### src/rtl/instr_encoder_if.sv
// rtl/instr_encoder_if.sv - op stream, imem write port and status bundle for instr_encoder
interface instr_encoder_if #(
    parameter int ADDR_W = 8
);
    logic              start;
    logic              op_valid;
    logic              op_ready;
    logic [3:0]        op_code;
    logic [4:0]        op_operand;
    logic              op_last;
    logic              imem_we;
    logic [ADDR_W-1:0] imem_addr;
    logic [8:0]        imem_wdata;
    logic              done;
    logic              err_illegal;
    logic              err_overflow;
    logic [ADDR_W:0]   prog_len;

    modport master (
        output start, op_valid, op_code, op_operand, op_last,
        input  op_ready, imem_we, imem_addr, imem_wdata,
        input  done, err_illegal, err_overflow, prog_len
    );

    modport slave (
        input  start, op_valid, op_code, op_operand, op_last,
        output op_ready, imem_we, imem_addr, imem_wdata,
        output done, err_illegal, err_overflow, prog_len
    );
endinterface

### src/rtl/instr_encoder.sv
// rtl/instr_encoder.sv - legality check and loader of 9-bit MIDS words into instruction memory
module instr_encoder #(
    parameter int ADDR_W = 8,
    parameter int DEPTH  = 256
) (
    input  logic            clk,
    input  logic            rst_n,
    instr_encoder_if.slave  bus
);
    localparam logic [8:0]      HALT_WORD = 9'b101100000;
    localparam logic [ADDR_W:0] DEPTH_C   = (ADDR_W+1)'(DEPTH);
    localparam logic [ADDR_W:0] ONE       = (ADDR_W+1)'(1);

    typedef enum logic [2:0] {S_IDLE, S_LOAD, S_APPEND, S_DONE, S_ERR} state_t;

    state_t            r_state;
    logic              r_we;
    logic [ADDR_W-1:0] r_addr;
    logic [8:0]        r_wdata;
    logic              r_done;
    logic              r_err_ill;
    logic              r_err_ovf;
    logic [ADDR_W:0]   r_len;

    logic              w_accept;
    logic              w_legal;
    logic              w_room;
    logic [8:0]        w_word;

    // Anything not listed is register-form and needs a register-sized operand.
    function automatic logic legal_op(input logic [3:0] code, input logic [4:0] opnd);
        case (code)
            4'b0100, 4'b1010, 4'b1101, 4'b1111: legal_op = 1'b1;
            4'b1011:                            legal_op = (opnd == 5'd0);
            4'b0111:                            legal_op = 1'b0;
            default:                            legal_op = ~opnd[4];
        endcase
    endfunction

    assign w_word   = {bus.op_code, bus.op_operand};
    assign w_legal  = legal_op(bus.op_code, bus.op_operand);
    assign w_room   = (r_len < DEPTH_C);
    assign w_accept = bus.op_valid & bus.op_ready;

    assign bus.op_ready     = (r_state == S_LOAD);
    assign bus.imem_we      = r_we;
    assign bus.imem_addr    = r_addr;
    assign bus.imem_wdata   = r_wdata;
    assign bus.done         = r_done;
    assign bus.err_illegal  = r_err_ill;
    assign bus.err_overflow = r_err_ovf;
    assign bus.prog_len     = r_len;

    always_ff @(posedge clk or negedge rst_n) begin
        if (!rst_n) begin
            r_state   <= S_IDLE;
            r_we      <= 1'b0;
            r_addr    <= '0;
            r_wdata   <= '0;
            r_done    <= 1'b0;
            r_err_ill <= 1'b0;
            r_err_ovf <= 1'b0;
            r_len     <= '0;
        end else begin
            r_we <= 1'b0;
            if (bus.start) begin
                // A handshake coinciding with start is dropped.
                r_state   <= S_LOAD;
                r_len     <= '0;
                r_done    <= 1'b0;
                r_err_ill <= 1'b0;
                r_err_ovf <= 1'b0;
            end else begin
                case (r_state)
                    S_LOAD: begin
                        if (w_accept) begin
                            if (!w_legal) begin
                                r_err_ill <= 1'b1;
                                r_state   <= S_ERR;
                            end else if (!w_room) begin
                                r_err_ovf <= 1'b1;
                                r_state   <= S_ERR;
                            end else begin
                                r_we    <= 1'b1;
                                r_addr  <= r_len[ADDR_W-1:0];
                                r_wdata <= w_word;
                                r_len   <= r_len + ONE;
                                if (bus.op_last) begin
                                    if (w_word == HALT_WORD) begin
                                        r_state <= S_DONE;
                                        r_done  <= 1'b1;
                                    end else begin
                                        r_state <= S_APPEND;
                                    end
                                end
                            end
                        end
                    end
                    S_APPEND: begin
                        if (w_room) begin
                            r_we    <= 1'b1;
                            r_addr  <= r_len[ADDR_W-1:0];
                            r_wdata <= HALT_WORD;
                            r_len   <= r_len + ONE;
                            r_state <= S_DONE;
                            r_done  <= 1'b1;
                        end else begin
                            r_err_ovf <= 1'b1;
                            r_state   <= S_ERR;
                        end
                    end
                    default: ;
                endcase
            end
        end
    end
endmodule

### src/flat_wrapper.sv
// flat-port wrapper written by rule: the top's interface ports become plain ports
module instr_encoder_flat 
#(
    parameter int ADDR_W = 8,
    parameter int DEPTH  = 256
)
  (clk, rst_n, bus_start, bus_op_valid, bus_op_code, bus_op_operand, bus_op_last, bus_op_ready, bus_imem_we, bus_imem_addr, bus_imem_wdata, bus_done, bus_err_illegal, bus_err_overflow, bus_prog_len);
  instr_encoder_if #(.ADDR_W(ADDR_W)) bus_i ();
  input  logic clk;
  input  logic rst_n;
  input wire logic [$bits(bus_i.start)-1:0] bus_start;
  input wire logic [$bits(bus_i.op_valid)-1:0] bus_op_valid;
  input wire logic [$bits(bus_i.op_code)-1:0] bus_op_code;
  input wire logic [$bits(bus_i.op_operand)-1:0] bus_op_operand;
  input wire logic [$bits(bus_i.op_last)-1:0] bus_op_last;
  output wire logic [$bits(bus_i.op_ready)-1:0] bus_op_ready;
  output wire logic [$bits(bus_i.imem_we)-1:0] bus_imem_we;
  output wire logic [$bits(bus_i.imem_addr)-1:0] bus_imem_addr;
  output wire logic [$bits(bus_i.imem_wdata)-1:0] bus_imem_wdata;
  output wire logic [$bits(bus_i.done)-1:0] bus_done;
  output wire logic [$bits(bus_i.err_illegal)-1:0] bus_err_illegal;
  output wire logic [$bits(bus_i.err_overflow)-1:0] bus_err_overflow;
  output wire logic [$bits(bus_i.prog_len)-1:0] bus_prog_len;
  assign bus_i.start = bus_start;
  assign bus_i.op_valid = bus_op_valid;
  assign bus_i.op_code = bus_op_code;
  assign bus_i.op_operand = bus_op_operand;
  assign bus_i.op_last = bus_op_last;
  assign bus_op_ready = bus_i.op_ready;
  assign bus_imem_we = bus_i.imem_we;
  assign bus_imem_addr = bus_i.imem_addr;
  assign bus_imem_wdata = bus_i.imem_wdata;
  assign bus_done = bus_i.done;
  assign bus_err_illegal = bus_i.err_illegal;
  assign bus_err_overflow = bus_i.err_overflow;
  assign bus_prog_len = bus_i.prog_len;
  instr_encoder #(.ADDR_W(ADDR_W), .DEPTH(DEPTH)) u_core (.clk(clk), .rst_n(rst_n), .bus(bus_i));
endmodule
### config.mk
export PLATFORM = ihp-sg13g2
export DESIGN_NAME = instr_encoder_flat
export DESIGN_NICKNAME = d
export VERILOG_FILES = /design/src/rtl/instr_encoder_if.sv /design/src/rtl/instr_encoder.sv /design/src/flat_wrapper.sv
export SDC_FILE = /design/constraint.sdc
export NUM_CORES = 1
export LEC_CHECK = 0
export BUFFER_PORTS_ARGS = -buffer_cell sg13g2_buf_2
export CAP_MARGIN = 20
export CORE_MARGIN = 20
export CORE_UTILIZATION = 57
export DETAILED_ROUTE_END_ITERATION = 12
export PLACE_DENSITY = 0.86
export SKIP_CTS_REPAIR_TIMING = 1
export SLEW_MARGIN = 30
export SYNTH_ARGS = -nofsm -noshare
export SYNTH_HDL_FRONTEND = slang
export SYNTH_SLANG_ARGS = --single-unit
### constraint.sdc
create_clock -name clk -period 3 [get_ports clk]
set_input_delay 0.6 -clock clk [delete_from_list [all_inputs] [get_ports clk]]
set_output_delay 0.6 -clock clk [all_outputs]
set_load 0.05 [all_outputs]
### ihp-sg13g2_excerpts/config.mk
# From ihp-sg13g2/config.mk (excerpt)
# A value set with ?= is a default, which the design's own settings replace.
export DONT_USE_CELLS += \
sg13g2_lgcp_1 \
sg13g2_sighold \
sg13g2_slgcp_1 \
sg13g2_dfrbp_2
export MIN_ROUTING_LAYER    ?= Metal2
export MAX_ROUTING_LAYER    ?= Metal5
### ihp-sg13g2_excerpts/tech.lef
# From ihp-sg13g2/lef/sg13g2_tech.lef (excerpt)
LAYER Metal1
  TYPE ROUTING ;
  DIRECTION HORIZONTAL ;
  PITCH 0.42 ;
  WIDTH 0.16 ;
END Metal1
LAYER Metal2
  TYPE ROUTING ;
  DIRECTION VERTICAL ;
  PITCH 0.48 ;
  WIDTH 0.20 ;
END Metal2
LAYER Metal3
  TYPE ROUTING ;
  DIRECTION HORIZONTAL ;
  PITCH 0.42 ;
  WIDTH 0.20 ;
END Metal3
LAYER Metal4
  TYPE ROUTING ;
  DIRECTION VERTICAL ;
  PITCH 0.48 ;
  WIDTH 0.20 ;
END Metal4
LAYER Metal5
  TYPE ROUTING ;
  DIRECTION HORIZONTAL ;
  PITCH 0.42 ;
  WIDTH 0.20 ;
END Metal5
# From ihp-sg13g2/lef/sg13g2_stdcell.lef (excerpt)
SITE CoreSite
  CLASS CORE ;
  SIZE 0.48 BY 3.78 ;
END CoreSite
### ihp-sg13g2_excerpts/setRC.tcl
# From ihp-sg13g2/setRC.tcl (excerpt)
# Resistance in kohm and capacitance in pF, per um of wire. Final timing uses extracted values instead.
set_layer_rc -layer Metal2 -resistance 2.53519E-03 -capacitance 1.69121E-04
set_layer_rc -layer Metal3 -resistance 1.54329E-03 -capacitance 1.82832E-04
set_layer_rc -layer Metal4 -resistance 6.31424E-04 -capacitance 1.66454E-04
set_layer_rc -layer Metal5 -resistance 6.84051E-04 -capacitance 8.57431E-05
set_wire_rc -signal -resistance 2.07259E-03 -capacitance 1.73072E-04
set_wire_rc -clock -resistance 2.48603E-03 -capacitance 1.44812E-04
### ihp-sg13g2_excerpts/cells.lib
/* Excerpt of the cell library that the flow read, with its values unchanged. Cells: for some kinds
   of gate, the type with the most instances after synthesis (run 1). It also covers part of the
   worst setup path after synthesis (run 1). Some of that path's arcs have their delay table, with
   only the index points near the path's slews and loads. Where several tables fit an arc's edges,
   the slowest sets its delay; tables that set no delay on this path are left out. Further tables
   are examples, with their first few index points only. Other cells, attributes and tables are
   omitted. */
/* ihp-sg13g2/lib/sg13g2_stdcell_typ_1p20V_25C.lib */
library (sg13g2_stdcell_typ_1p20V_25C) {
  delay_model : table_lookup;
  capacitive_load_unit (1,pf);
  leakage_power_unit : "1pW";
  time_unit : "1ns";
  voltage_unit : "1V";
  nom_temperature : 25;
  nom_voltage : 1.2;
  operating_conditions (sg13g2_stdcell_typ_1p20V_25C) {
    process : 1;
    temperature : 25;
    voltage : 1.2;
  }
  lu_table_template (TIMING_DELAY_7x7ds1) {
    variable_1 : input_net_transition;
    variable_2 : total_output_net_capacitance;
  }
  power_lut_template (passive_POWER_7x1ds1) {
    variable_1 : input_transition_time;
  }
  cell (sg13g2_a21o_1) {
    area : 12.7008;
    pin (X) {
      direction : "output";
      function : "((A1*A2)+B1)";
      timing () {
        related_pin : "A2";
        timing_sense : positive_unate;
        timing_type : combinational;
        when : "!B1";
        cell_rise (TIMING_DELAY_7x7ds1) {
          index_1 ("0.0186, 0.0966");
          index_2 ("0.001, 0.0234");
          values ( \
            "0.0846909, 0.155278", \
            "0.117911, 0.188922" \
          );
        }
      }
    }
    pin (A1) {
      direction : "input";
      capacitance : 0.00271758;
    }
    pin (A2) {
      direction : "input";
      capacitance : 0.00280734;
    }
    pin (B1) {
      direction : "input";
      capacitance : 0.00263163;
    }
  }
  cell (sg13g2_a21oi_1) {
    area : 9.072;
    cell_leakage_power : 114.477;
    pin (Y) {
      direction : "output";
      function : "!((A1*A2)+B1)";
    }
    pin (A1) {
      direction : "input";
      capacitance : 0.00301392;
    }
    pin (A2) {
      direction : "input";
      capacitance : 0.00304949;
    }
    pin (B1) {
      direction : "input";
      capacitance : 0.00287829;
    }
  }
  cell (sg13g2_buf_2) {
    area : 9.072;
    pin (X) {
      direction : "output";
      function : "A";
      timing () {
        related_pin : "A";
        timing_sense : positive_unate;
        timing_type : combinational;
        cell_fall (TIMING_DELAY_7x7ds1) {
          index_1 ("0.0186, 0.0966, 0.174");
          index_2 ("0.001, 0.0468");
          values ( \
            "0.0610477, 0.122568", \
            "0.0973287, 0.160149", \
            "0.121182, 0.185907" \
          );
        }
      }
    }
    pin (A) {
      direction : "input";
      capacitance : 0.00261926;
    }
  }
  cell (sg13g2_dfrbpq_1) {
    area : 48.9888;
    cell_leakage_power : 510.516;
    pin (Q) {
      direction : "output";
      function : "IQ";
    }
    pin (CLK) {
      direction : "input";
      capacitance : 0.00276968;
      internal_power () {
        rise_power (passive_POWER_7x1ds1) {
          index_1 ("0.0186, 0.0966");
          values ( \
            "0.0110468, 0.0106605" \
          );
        }
      }
    }
    pin (D) {
      direction : "input";
      capacitance : 0.00141962;
    }
    pin (RESET_B) {
      direction : "input";
      capacitance : 0.00508666;
    }
    ff (IQ,IQN) {
      clear : "RESET_B'";
      clocked_on : "CLK";
      next_state : "D";
    }
  }
  cell (sg13g2_inv_1) {
    area : 5.4432;
    cell_leakage_power : 63.0032;
    pin (Y) {
      direction : "output";
      function : "!(A)";
    }
    pin (A) {
      direction : "input";
      capacitance : 0.00286745;
    }
  }
  cell (sg13g2_mux2_1) {
    area : 18.144;
    cell_leakage_power : 246.339;
    pin (X) {
      direction : "output";
      function : "(!S*A0)+(S*A1)";
      timing () {
        related_pin : "S";
        timing_sense : negative_unate;
        timing_type : combinational;
        when : "(A0 * !A1)";
        cell_fall (TIMING_DELAY_7x7ds1) {
          index_1 ("0.0186, 0.0966, 0.174");
          index_2 ("0.001, 0.0234, 0.039");
          values ( \
            "0.138607, 0.204684, 0.240811", \
            "0.171992, 0.237997, 0.274246", \
            "0.193266, 0.259153, 0.295551" \
          );
        }
      }
    }
    pin (A0) {
      direction : "input";
      capacitance : 0.00278055;
    }
    pin (A1) {
      direction : "input";
      capacitance : 0.00288461;
    }
    pin (S) {
      direction : "input";
      capacitance : 0.00505031;
    }
  }
  cell (sg13g2_nor2_1) {
    area : 7.2576;
    cell_leakage_power : 82.9235;
    pin (Y) {
      direction : "output";
      function : "!(A+B)";
    }
    pin (A) {
      direction : "input";
      capacitance : 0.00304068;
    }
    pin (B) {
      direction : "input";
      capacitance : 0.00291906;
    }
  }
  cell (sg13g2_o21ai_1) {
    area : 9.072;
    pin (Y) {
      direction : "output";
      function : "!((A1+A2)*B1)";
      timing () {
        related_pin : "A2";
        timing_sense : negative_unate;
        timing_type : combinational;
        cell_rise (TIMING_DELAY_7x7ds1) {
          index_1 ("0.0186, 0.0966");
          index_2 ("0.001, 0.0234, 0.039");
          values ( \
            "0.0584838, 0.216364, 0.323736", \
            "0.0878974, 0.251992, 0.359716" \
          );
        }
      }
    }
    pin (A1) {
      direction : "input";
      capacitance : 0.00337155;
    }
    pin (A2) {
      direction : "input";
      capacitance : 0.0033406;
    }
    pin (B1) {
      direction : "input";
      capacitance : 0.00320963;
    }
  }
  cell (sg13g2_or2_2) {
    area : 10.8864;
    pin (X) {
      direction : "output";
      function : "(A+B)";
      timing () {
        related_pin : "A";
        timing_sense : positive_unate;
        timing_type : combinational;
        cell_rise (TIMING_DELAY_7x7ds1) {
          index_1 ("0.0186, 0.0966");
          index_2 ("0.001, 0.0468, 0.078");
          values ( \
            "0.0665774, 0.138187, 0.181841", \
            "0.108122, 0.1805, 0.224137" \
          );
        }
      }
    }
    pin (A) {
      direction : "input";
      capacitance : 0.00245609;
    }
    pin (B) {
      direction : "input";
      capacitance : 0.00228363;
    }
  }
}
* Cells and area after synthesis (run 1), for the excerpt's cell types
** Cells by type
- dfrbpq_1 :: number 33, total area 1616.6 µm²
- mux2_1 :: number 17, total area 308.4 µm²
- a21oi_1 :: number 12, total area 108.9 µm²
- nor2_1 :: number 12, total area 87.1 µm²
- inv_1 :: number 10, total area 54.4 µm²
- o21ai_1 :: number 9, total area 81.6 µm²
- a21o_1 :: number 5, total area 63.5 µm²
- or2_2 :: number 3, total area 32.7 µm²
- buf_2 :: number 1, total area 9.1 µm²
- types not in the excerpt (21) :: number 59, total area 613.2 µm²
- all cells :: number 161, total area 2975.6 µm²

* Worst setup path after synthesis (run 1), arc by arc
No wires, ideal clock.
** Launch
- Path type :: input-to-reg
- Arrival at the input port :: 0.6000 ns
** Arcs
- or2_2 :: pins A -> X, edges rise -> rise, input transition 0.0000 ns, output load 0.0028 pF, arc delay 0.0596 ns, output arrival 0.6596 ns
- a21o_1 :: pins A2 -> X, edges rise -> rise, input transition 0.0202 ns, output load 0.0057 pF, arc delay 0.1001 ns, output arrival 0.7597 ns
- nand4_1 :: pins C -> Y, edges rise -> fall, input transition 0.0388 ns, output load 0.0026 pF, arc delay 0.0984 ns, output arrival 0.8581 ns
- buf_2 :: pins A -> X, edges fall -> fall, input transition 0.0772 ns, output load 0.0214 pF, arc delay 0.1161 ns, output arrival 0.9741 ns
- o21ai_1 :: pins A2 -> Y, edges fall -> rise, input transition 0.0466 ns, output load 0.0039 pF, arc delay 0.0895 ns, output arrival 1.0636 ns
- buf_4 :: pins A -> X, edges rise -> rise, input transition 0.0785 ns, output load 0.0330 pF, arc delay 0.1293 ns, output arrival 1.1929 ns
- buf_8 :: pins A -> X, edges rise -> rise, input transition 0.0514 ns, output load 0.0488 pF, arc delay 0.0906 ns, output arrival 1.2835 ns
- mux2_1 :: pins S -> X, edges rise -> fall, input transition 0.0388 ns, output load 0.0014 pF, arc delay 0.1485 ns, output arrival 1.4320 ns
** End of the path
- Arrival time :: 1.4320 ns
- Required time :: 2.8760 ns
- Setup slack :: 1.4440 ns

==> results.json, run 1 <==
{
  "timing.critical_path.from_type": "input pin",
  "fin_nets": 236,
  "global_route.usage.total_pct": 7.12,
  "chipWidth_um": 112,
  "pins_over_their_fanout_limit": 0,
  "taps": 0,
  "part_of_the_power_in_the_clock_network_pct": 16.0,
  "yosys_warnings": 1,
  "clk_pin_slew_ns": 0.04,
  "grt_first_pass_wirelength_um": 9600,
  "ant_nets": 0,
  "drt-wirelength-per-cell_um": 26.8,
  "finalNonFillerCells": 227,
  "port_buffers": 44,
  "hold_path.class": "register to register",
  "via_count": 1414,
  "synthesis.area_per_instance_um2": 18.5,
  "worst_hold_slack_ns": 0.288,
  "synth.ff_latch_count": 33,
  "setup-tns-final_ns": 0,
  "grt_setup_unrepaired": "false",
  "sequential_fraction_of_the_synthesis_area_pct": 54.3,
  "final-setup-viol-count": 0,
  "critical_path_arrival_ns": 2.15,
  "layout-area-overhead-vs-synth_pct": 19.5,
  "drc_errors": 0,
  "detailed_place.area_um2": 3390,
  "drtIter0Drc": 108,
  "clock_sinks": 33,
  "grt_antenna_before_repair": 0,
  "floorplan.io_pins": 45,
  "cts_max_level": 3,
  "part_of_the_power_in_registers_pct": 55.1,
  "result_of_the_run": "complete, no violations",
  "gr-total-overflow": 0,
  "cts_tree": "built",
  "slew-limit-headroom_pct": 83.8,
  "detailed_place_hpwl_um": 4830,
  "final_period_minus_worst_setup_slack_ns": 2.06,
  "start_util_pct": 60.7,
  "max_freq_mhz": 485,
  "place_inst": 211,
  "largest_net_degree_at_the_start_of_global_routing": 9,
  "die_h_um": 112,
  "gp_congestion": 0.510,
  "maximum_clock_path_buffer_count": 2,
  "p_leak_uw": 0.106,
  "post_synth_instance_area_um2": 2980,
  "power.share.combinational_pct": 28.9,
  "switching_share_pct": 30.0,
  "synth_fp_nets": 175,
  "power_density_nw_per_um2": 391,
  "worst_skew_pair.late_latency_ns": 0.21,
  "netlist-cell-type-count": 30,
  "synth_cells": 161,
  "fin_crit_sh_pct": 68.8,
  "worstPathMaxFanout": 8,
  "route.detailed.vias_per_inst": 6.23,
  "row_count": 18,
  "maxCapViolCount": 0,
  "timing.final.hold_violations": 0,
  "internal-power_uw": 973,
  "skew_ns": 0.00609,
  "vias_in_the_first_global_route": 1427,
  "power_switching_uw": 416,
  "cts-buffers-inserted": 9,
  "final_layout_size_suffix_gt1_share_pct": 26.9,
  "area_of_the_die_um2": 12600,
  "firstDrtPassIters": 4,
  "core_region_um2": 4900,
  "final_area_um2": 3550,
  "totalPowerFinal_uw": 1390,
  "path_class": "input pin to register",
  "clock-root-buffer": "buf_4",
  "peakVddDrop_v": 0.00356,
  "required_ns": 3.09,
  "num_antenna_cells": 0,
  "route.final.wire_length_um": 6080,
  "tightestPinTransition_ns": 0.405,
  "critPathCaptureType": "register",
  "slew_viol_final": 0
}
flip-flops by register name, indices dropped and copies added, names as in the netlist:
name,cells
u_core.bus.err_illegal,1
u_core.bus.done,1
u_core.bus.imem_we,1
u_core.bus.imem_wdata,9
u_core.bus.err_overflow,1
u_core.bus.imem_addr,8
u_core.r_state,3
u_core.bus.prog_len,9
path summary, 6_finish.rpt:
path	startpoint	end	slack [ns]	depth (start not counted)
setup / recovery	bus_op_code[3]	u_core.bus.imem_wdata[8]	0.94	8
hold / removal	u_core.bus.err_overflow	u_core.bus.err_overflow	0.29	2
setup reg to reg	u_core.r_state[0]	u_core.bus.imem_wdata[8]	1.58	7
hold reg to reg	u_core.bus.err_overflow	u_core.bus.err_overflow	0.29	2
max in group asynchronous	rst_n	u_core.bus.imem_wdata[4]	1.74	4
min in group asynchronous	rst_n	u_core.bus.prog_len[4]	0.61	1
per-stage QoR:
stage / setup slack (ns) / util (%)
6_report: 0.937 / 72.6
5_1_grt: 0.828 / 72.6
4_1_cts: 1.00 / 72.6
3_5_place_dp: 0.780 / 69.1
3_3_place_gp: 0.913 / 69.1
2_1_floorplan: 1.44 / -
Yosys cell counts (all sizes together):
library cell | instances | share of area [%]
nor2b | 12 | 3.9
a21oi | 13 | 4.1
and2 | 3 | 0.91
nor2 | 12 | 2.9
buf | 7 | 2.8
and4 | 2 | 1.0
nand3b | 1 | 0.43
and3 | 1 | 0.43
a221oi | 1 | 0.49
xor2 | 2 | 0.98
dfrbpq | 33 | 54
nor3 | 9 | 3.0
nand2 | 5 | 1.2
a22oi | 1 | 0.36
o21ai | 9 | 2.7
inv | 10 | 1.8
nand4 | 4 | 1.5
nand2b | 6 | 1.8
or2 | 3 | 1.1
nor4 | 1 | 0.37
mux2 | 17 | 10
a21o | 5 | 2.1
nand3 | 4 | 1.2
final cells by class:
| type | instances | area, µm² |
|---|---|---|
| multi-input combinational | 111 | 1220 |
| sequential | 33 | 1620 |
| inverter | 10 | 54.4 |
| timing repair buffer | 57 | 494 |
| clock inverter | 7 | 38.1 |
| fill | 221 | 1340 |
| clock buffer | 9 | 131 |
cells by family (layout without fill, tap and decap cells):
kind of cell	Yosys count	count (layout)	share of synthesized area [%]
simple gates	63	63	19.8
flops	33	33	54.3
compound gates	29	29	9.88
mux	17	17	10.4
buf+inv	17	83	4.63
xor+xnor	2	2	0.976
worst max-delay path, stage by stage:
cell,delay (ns)
buf_2,0.09
or2_2,0.09
a21o_1,0.11
nand4_1,0.33
o21ai_1,0.45
buf_1,0.26
buf_1,0.14
a21oi_1,0.08
cells in the final DEF, fill, tap and decap left out, drive strengths merged:
cell type  synthesis  routed
and3               1       1
nor2b             12      12
buf                7      66
dfrbpq            33      33
mux2              17      17
nor2              12      12
xor2               2       2
nand2              5       5
a221oi             1       1
or2                3       3
nand3b             1       1
and2               3       3
inv               10      17
o21ai              9       9
nand4              4       4
nand2b             6       6
a21o               5       5
nor3               9       9
nand3              4       4
a21oi             13      13
and4               2       2
a22oi              1       1
nor4               1       1
power by group through the flow:
stage          logic, µW  registers [µW]  clock network [µW]
2_1_floorplan        159             892                   0
3_3_place_gp         388             766                   0
3_5_place_dp         401             773                   0
4_1_cts              403             766                 230
5_1_grt              428             774                 247
6_report             401             766                 223
per-layer routing:
layer | vias to the layer above | track usage [%] | wire length [µm]
Metal5 | - | 0 | 0
Metal4 | 0 | 0 | 289
Metal3 | 50 | 9.90 | 2490
Metal2 | 652 | 20.0 | 3310
Metal1 | 712 | - | -
No activity file was read; power rests on OpenSTA's default activity.
==> inputs of run 2 (changes only) <==
--- a/config.mk
+++ b/config.mk
@@ -8,9 +8,9 @@
 export BUFFER_PORTS_ARGS = -buffer_cell sg13g2_buf_2
 export CAP_MARGIN = 20
 export CORE_MARGIN = 20
-export CORE_UTILIZATION = 57
+export CORE_UTILIZATION = 48
 export DETAILED_ROUTE_END_ITERATION = 12
-export PLACE_DENSITY = 0.86
+export PLACE_DENSITY = 0.77
 export SKIP_CTS_REPAIR_TIMING = 1
 export SLEW_MARGIN = 30
 export SYNTH_ARGS = -nofsm -noshare
==> constraint.sdc (replaced) <==
create_clock -name clk -period 1.8 [get_ports clk]
set_input_delay 0.36 -clock clk [delete_from_list [all_inputs] [get_ports clk]]
set_output_delay 0.36 -clock clk [all_outputs]
set_load 0.05 [all_outputs]
==> run 2 against run 1 <==
  * Register-to-register slack lost 1.0 ns
  * Via count shrank 2.6%
  * Combinational power grew 65%
  * Cell count grew 0.44%
  * Critical path depth shrank 4
  * Flip-flop and latch count is the same
  * Critical path type is now register to primary output
  * Utilization shrank 12 points
  * Highest routed layer is now Metal5
  * Final area grew 0.20%
  * Sequential share of layout area shrank 0.093 points
  * Non-clock buffer count grew 1
  * Clock skew shrank 0.0025 ns
  * Die area grew 12%
==> results.json, run 2 (synthesis results as in run 1) <==
{
  "result_of_the_run": "complete, no violations",
  "layout-area-overhead-vs-synth_pct": 19.7,
  "gp_congestion": 0.510,
  "route.final.wire_length_um": 5770,
  "path_class": "register to primary output",
  "final_period_minus_worst_setup_slack_ns": 1.39,
  "row_count": 20,
  "final_cell_mix": "44 x buf_2, 33 x dfrbpq_1, 17 x inv_1, 17 x mux2_1, 14 x buf_1",
  "drc_errors": 0,
  "floorplan.io_pins": 45,
  "core_region_um2": 5910,
  "required_ns": 1.44,
  "grt_use_metal4_pct": 0,
  "global_route.usage.total_pct": 6.05,
  "switching_share_pct": 29.7,
  "start_util_pct": 50.3,
  "tightestPinTransition_ns": 0.240,
  "clk_pin_slew_ns": 0.04,
  "slew_viol_final": 0,
  "slew-limit-headroom_pct": 90.4,
  "grt_setup_unrepaired": "false",
  "num_antenna_cells": 0,
  "timing.critical_path.from_type": "register",
  "power.share.combinational_pct": 28.7,
  "final_common_cell": "buf_2",
  "skew_ns": 0.00357,
  "internal-power_uw": 1620,
  "cts-buffers-inserted": 9,
  "maxCapViolCount": 0,
  "final-setup-viol-count": 0,
  "worst_hold_slack_ns": 0.293,
  "setup-tns-final_ns": 0,
  "timing.final.hold_violations": 0,
  "taps": 0,
  "critical_path_arrival_ns": 1.03,
  "critical-path-max-stage-delay_ns": 0.20,
  "power_density_nw_per_um2": 648,
  "setup_ws_ns": 0.410,
  "maximum_clock_path_buffer_count": 2,
  "part_of_the_power_in_the_clock_network_pct": 16.3,
  "detailed_place.area_um2": 3390,
  "grt_util_metal2_pct": 15.8,
  "chipWidth_um": 119,
  "via_count": 1377,
  "firstDrtPassIters": 4,
  "final_layout_size_suffix_gt1_share_pct": 26.8,
  "port_buffers": 44,
  "hold_path.class": "input pin to register",
  "clock-root-buffer": "buf_4",
  "critPathCaptureType": "primary output",
  "power_switching_uw": 686,
  "vias_in_the_first_global_route": 1443,
  "grt_first_pass_wirelength_um": 9170,
  "pins_over_their_fanout_limit": 0,
  "dpl_worst_slack_ns": 0.282,
  "worstPathMaxFanout": 5,
  "cts_tree": "built",
  "max_freq_mhz": 719,
  "grtUsagemetal3_pct": 9.20,
  "r2r_cells": 7,
  "grt_antenna_before_repair": 0,
  "worst_skew_pair.late_latency_ns": 0.22,
  "clock_sinks": 33,
  "gr-total-overflow": 0,
  "drt-wirelength-per-cell_um": 25.3,
  "die_h_um": 119,
  "final_area_um2": 3560,
  "peakVddDrop_v": 0.00279,
  "part_of_the_power_in_registers_pct": 55.0,
  "drtIter0Drc": 65,
  "detailed_place_hpwl_um": 4620,
  "cts_max_level": 3,
  "most_used_routing_layer": "Metal2",
  "p_leak_uw": 0.166,
  "critical_path.cell_chain": "nor2b_2, nand2b_1, inv_1, buf_2",
  "fin_crit_sh_pct": 77.2,
  "critPathSlowestCell": "dfrbpq_1",
  "num-fill-cells": 321,
  "fin_nets": 237,
  "min_delay_path_depth": 2,
  "ant_nets": 0,
  "route.detailed.vias_per_inst": 6.04,
  "area_of_the_die_um2": 14100,
  "largest_net_degree_at_the_start_of_global_routing": 9
}
==> run 2: cell types whose count changed in the layout (fill, tap and decap cells not counted), sizes merged <==
cell and change:
buf +1
==> run 2: path summary, 6_finish.rpt <==
path / from / to / slack [ns]
setup / recovery: u_core.r_state[0] / bus_op_ready / 0.41
hold / removal: bus_start / u_core.bus.done / 0.29
setup reg to reg: u_core.r_state[1] / u_core.bus.imem_wdata[5] / 0.57
hold reg to reg: u_core.bus.done / u_core.bus.done / 0.29
max in group asynchronous: rst_n / u_core.bus.imem_wdata[6] / 1.10
min in group asynchronous: rst_n / u_core.r_state[0] / 0.39
==> run 2: stage by stage <==
step / utilization (%) / cells / total power, µW
after floorplan: - / 161 / 1750
after global placement: 57.4 / 212 / 1930
after detailed placement: 57.4 / 212 / 1950
after CTS: 60.2 / 228 / 2330
after global routing: 60.2 / 228 / 2410
final: 60.2 / 228 / 2310
==> run 2: routing by layer <==
layer   routed length [µm]  vias to the layer above
Metal5                  35                        -
Metal4                 143                        4
Metal3                2490                       30
Metal1                   -                      712
Metal2                3100                      631
==> run 2: layout make-up <==
type / count / area (µm²) / area share, %
timing repair buffer: 58 / 501 / 14.1
inverter: 10 / 54.4 / 1.53
sequential: 33 / 1620 / 45.4
clock inverter: 7 / 38.1 / 1.07
multi-input combinational: 111 / 1220 / 34.3
clock buffer: 9 / 131 / 3.67
==> run 2: power groups by stage <==
stage	registers [µW]	clock network (µW)	logic [µW]
3_3_place_gp	1270	0	653
4_1_cts	1270	386	670
6_report	1270	376	662
5_1_grt	1290	414	708
2_1_floorplan	1490	0	265
3_5_place_dp	1290	0	666
==> run 2: worst max-delay path: cells and delay by family (launching register included) <==
kind          cells  cell delay [ns]
simple gates      2             0.28
buf+inv           2             0.33
flops             1             0.20
==> inputs of run 3 (changes only) <==
--- a/config.mk
+++ b/config.mk
@@ -5,10 +5,11 @@
 export SDC_FILE = /design/constraint.sdc
 export NUM_CORES = 1
 export LEC_CHECK = 0
+export ABC_AREA = 1
 export BUFFER_PORTS_ARGS = -buffer_cell sg13g2_buf_2
 export CAP_MARGIN = 20
 export CORE_MARGIN = 20
-export CORE_UTILIZATION = 48
+export CORE_UTILIZATION = 49
 export DETAILED_ROUTE_END_ITERATION = 12
 export PLACE_DENSITY = 0.77
 export SKIP_CTS_REPAIR_TIMING = 1
==> constraint.sdc (replaced) <==
create_clock -name clk -period 1.19 [get_ports clk]
set_input_delay 0.238 -clock clk [delete_from_list [all_inputs] [get_ports clk]]
set_output_delay 0.238 -clock clk [all_outputs]
set_load 0.05 [all_outputs]
==> run 3 against run 2 <==
  * First-iteration DRC count up 68%
  * Total power up 67%
  * Setup slack worse by 0.34 ns
  * Critical path depth up 3
  * Synthesized area up 10%
  * Sequential share of layout area down 6.7 points
  * Synthesized cell count up 34%
  * Clock-buffer cell count unchanged
  * Critical path type is now register to register
  * Largest power group unchanged
  * Highest routed layer is now Metal4
==> results.json, run 3 <==
{
  "result_of_the_run": "complete, no violations",
  "multiInputGateArea_um2": 1390,
  "timing.final.hold_violations": 0,
  "fin_util_pct": 68.4,
  "chipWidth_um": 122,
  "grt_first_pass_wirelength_um": 10400,
  "path_class": "register to register",
  "synth_top_cells_by_area": "dfrbpq_1 49%, nand2_1 11%, nand2_2 6.0%",
  "grt_antenna_before_repair": 0,
  "totalPowerFinal_uw": 3850,
  "final_layout_size_suffix_gt1_share_pct": 32.0,
  "synth.ff_latch_count": 33,
  "synth_cells": 215,
  "taps": 0,
  "route.metal3.wl_um": 2830,
  "slew_viol_final": 0,
  "wirelength_metal2_um": 3710,
  "slew-limit-headroom_pct": 91.1,
  "detailed_place_hpwl_um": 5270,
  "synth_simple_gate_area_share_pct": 36.7,
  "num-fill-cells": 308,
  "port_buffers": 44,
  "final-setup-viol-count": 0,
  "synth_compound_area_share_pct": 5.15,
  "global_route.usage.total_pct": 6.46,
  "max_freq_mhz": 894,
  "sequential_fraction_of_the_synthesis_area_pct": 49.4,
  "maximum_clock_path_buffer_count": 2,
  "final_area_um2": 4190,
  "firstDrtPassIters": 4,
  "cts_tree": "built",
  "vias_in_the_first_global_route": 1657,
  "post_synth_instance_area_um2": 3270,
  "cts-buffers-inserted": 9,
  "power_density_nw_per_um2": 917,
  "peakVddDrop_v": 0.00866,
  "drt-wirelength-per-cell_um": 21.1,
  "setup-tns-final_ns": 0,
  "route.final.wire_length_um": 6670,
  "worstPathMaxFanout": 8,
  "die_h_um": 122,
  "floorplan.io_pins": 45,
  "cts_max_level": 3,
  "clock-root-buffer": "buf_4",
  "hold_path.class": "input pin to asynchronous set/reset pin",
  "drc_errors": 0,
  "area_of_the_die_um2": 14800,
  "register_area_um2": 1620,
  "netlist-cell-type-count": 27,
  "start_util_pct": 53.4,
  "clk_pin_slew_ns": 0.04,
  "detailed_place.area_um2": 3930,
  "fin_nets": 325,
  "maxCapViolCount": 0,
  "synth.most_common_cell": "nand2_1",
  "worst_skew_pair.late_latency_ns": 0.21,
  "row_count": 20,
  "yosys.area_share.xor_xnor_pct": 0.443,
  "skew_ns": 0.00277,
  "pins_over_their_fanout_limit": 0,
  "fin_crit_sh_pct": 94.0,
  "timing.critical_path.from_type": "register",
  "critical_path_arrival_ns": 1.21,
  "drtIter0Drc": 109,
  "grt_setup_unrepaired": "true",
  "synth_largest_area_cell": "dfrbpq_1",
  "metal4_routed_wirelength_um": 132,
  "synth.top_cells.by_count": "49 x nand2_1, 33 x dfrbpq_1, 18 x nand2_2, 18 x nand4_1, 16 x nor2_1",
  "yosys_warnings": 1,
  "clock_sinks": 33,
  "num_antenna_cells": 0,
  "tightestPinTransition_ns": 0.223,
  "synthesis.area_per_instance_um2": 15.2,
  "p_leak_uw": 0.148,
  "required_ns": 1.28,
  "synthMuxAreaShare_pct": 0,
  "gp_congestion": 0.485,
  "final_period_minus_worst_setup_slack_ns": 1.12,
  "core_region_um2": 6130,
  "critPathCaptureType": "register",
  "synth_comb_area_leader": "simple AND/OR/NAND/NOR gates",
  "synth_ff_type": "dfrbpq_1",
  "layout-area-overhead-vs-synth_pct": 28.1,
  "worst_hold_slack_ns": 0.244,
  "synth_fp_nets": 229,
  "largest_net_degree_at_the_start_of_global_routing": 9,
  "ant_nets": 0,
  "gr-total-overflow": 0,
  "final_cell_mix": "47 x nand2_1, 47 x buf_2, 38 x buf_1",
  "route.detailed.vias_per_inst": 5.34,
  "via_count": 1686,
  "yosys.area.top_type_share_pct": 49.4
}
[run 3: changes by cell type after synthesis, sizes merged, moves of 5 or more]
cell	change
a21oi	-5
nand4	+14
nand2	+62
nor2	+5
mux2	-17
a21o	-5
inv	+11
[run 3: where the power goes]
group / internal [µW] / total (µW) / switching, µW
Combinational: 486 / 1340 / 858
Sequential: 1840 / 1940 / 101
Clock: 294 / 558 / 263
[run 3: path summary, 6_finish.rpt]
kind                            depth (start not counted)                      from  slack (ns)                        to
worst max-delay path                                    7         u_core.r_state[1]        0.07   u_core.bus.imem_addr[6]
worst min-delay path                                    1                     rst_n        0.24   u_core.bus.imem_addr[7]
worst max register to register                          7         u_core.r_state[1]        0.07   u_core.bus.imem_addr[6]
worst min register to register                          2  u_core.bus.imem_wdata[8]        0.29  u_core.bus.imem_wdata[8]
max in group asynchronous                               2                     rst_n        0.66           u_core.bus.done
min in group clk                                        3                 bus_start        0.26    u_core.bus.err_illegal
[run 3: logic make-up (layout without fill, tap and decap cells)]
family,Yosys count,in the layout
simple gates,134,134
buf+inv,29,130
xor+xnor,1,1
flops,33,33
compound gates,18,18
[run 3: worst max-delay path, stage by stage (launching register included)]
cell      delay [ns]
dfrbpq_2        0.21
inv_4           0.03
nor3_2          0.14
nand2_1         0.19
nand2_2         0.10
buf_8           0.10
nand4_1         0.17
nand2_2         0.06
[run 3: through the flow]
step	setup WS, ns	std cells
after global routing	-0.0165	316
after global placement	-0.0631	291
after detailed placement	-0.106	291
final	0.0714	316
after CTS	0.0237	307
after floorplan	-0.152	215
[run 3: routing by layer]
layer | global-route usage, % | part of all wire (%) | vias up
Metal1 | - | - | 926
Metal2 | 17.3 | 56 | 736
Metal3 | 9.51 | 42 | 24
Metal4 | 0 | 2.0 | 0
Metal5 | 0 | 0 | -
[run 3: cell type report]
cell class | count | area share (%)
flip-flops and latches | 33 | 38.7
clock buffers | 9 | 3.11
multi-input cells | 153 | 33.2
inverters | 21 | 3.50
clock inverters | 7 | 0.908
repair buffers | 93 | 20.6
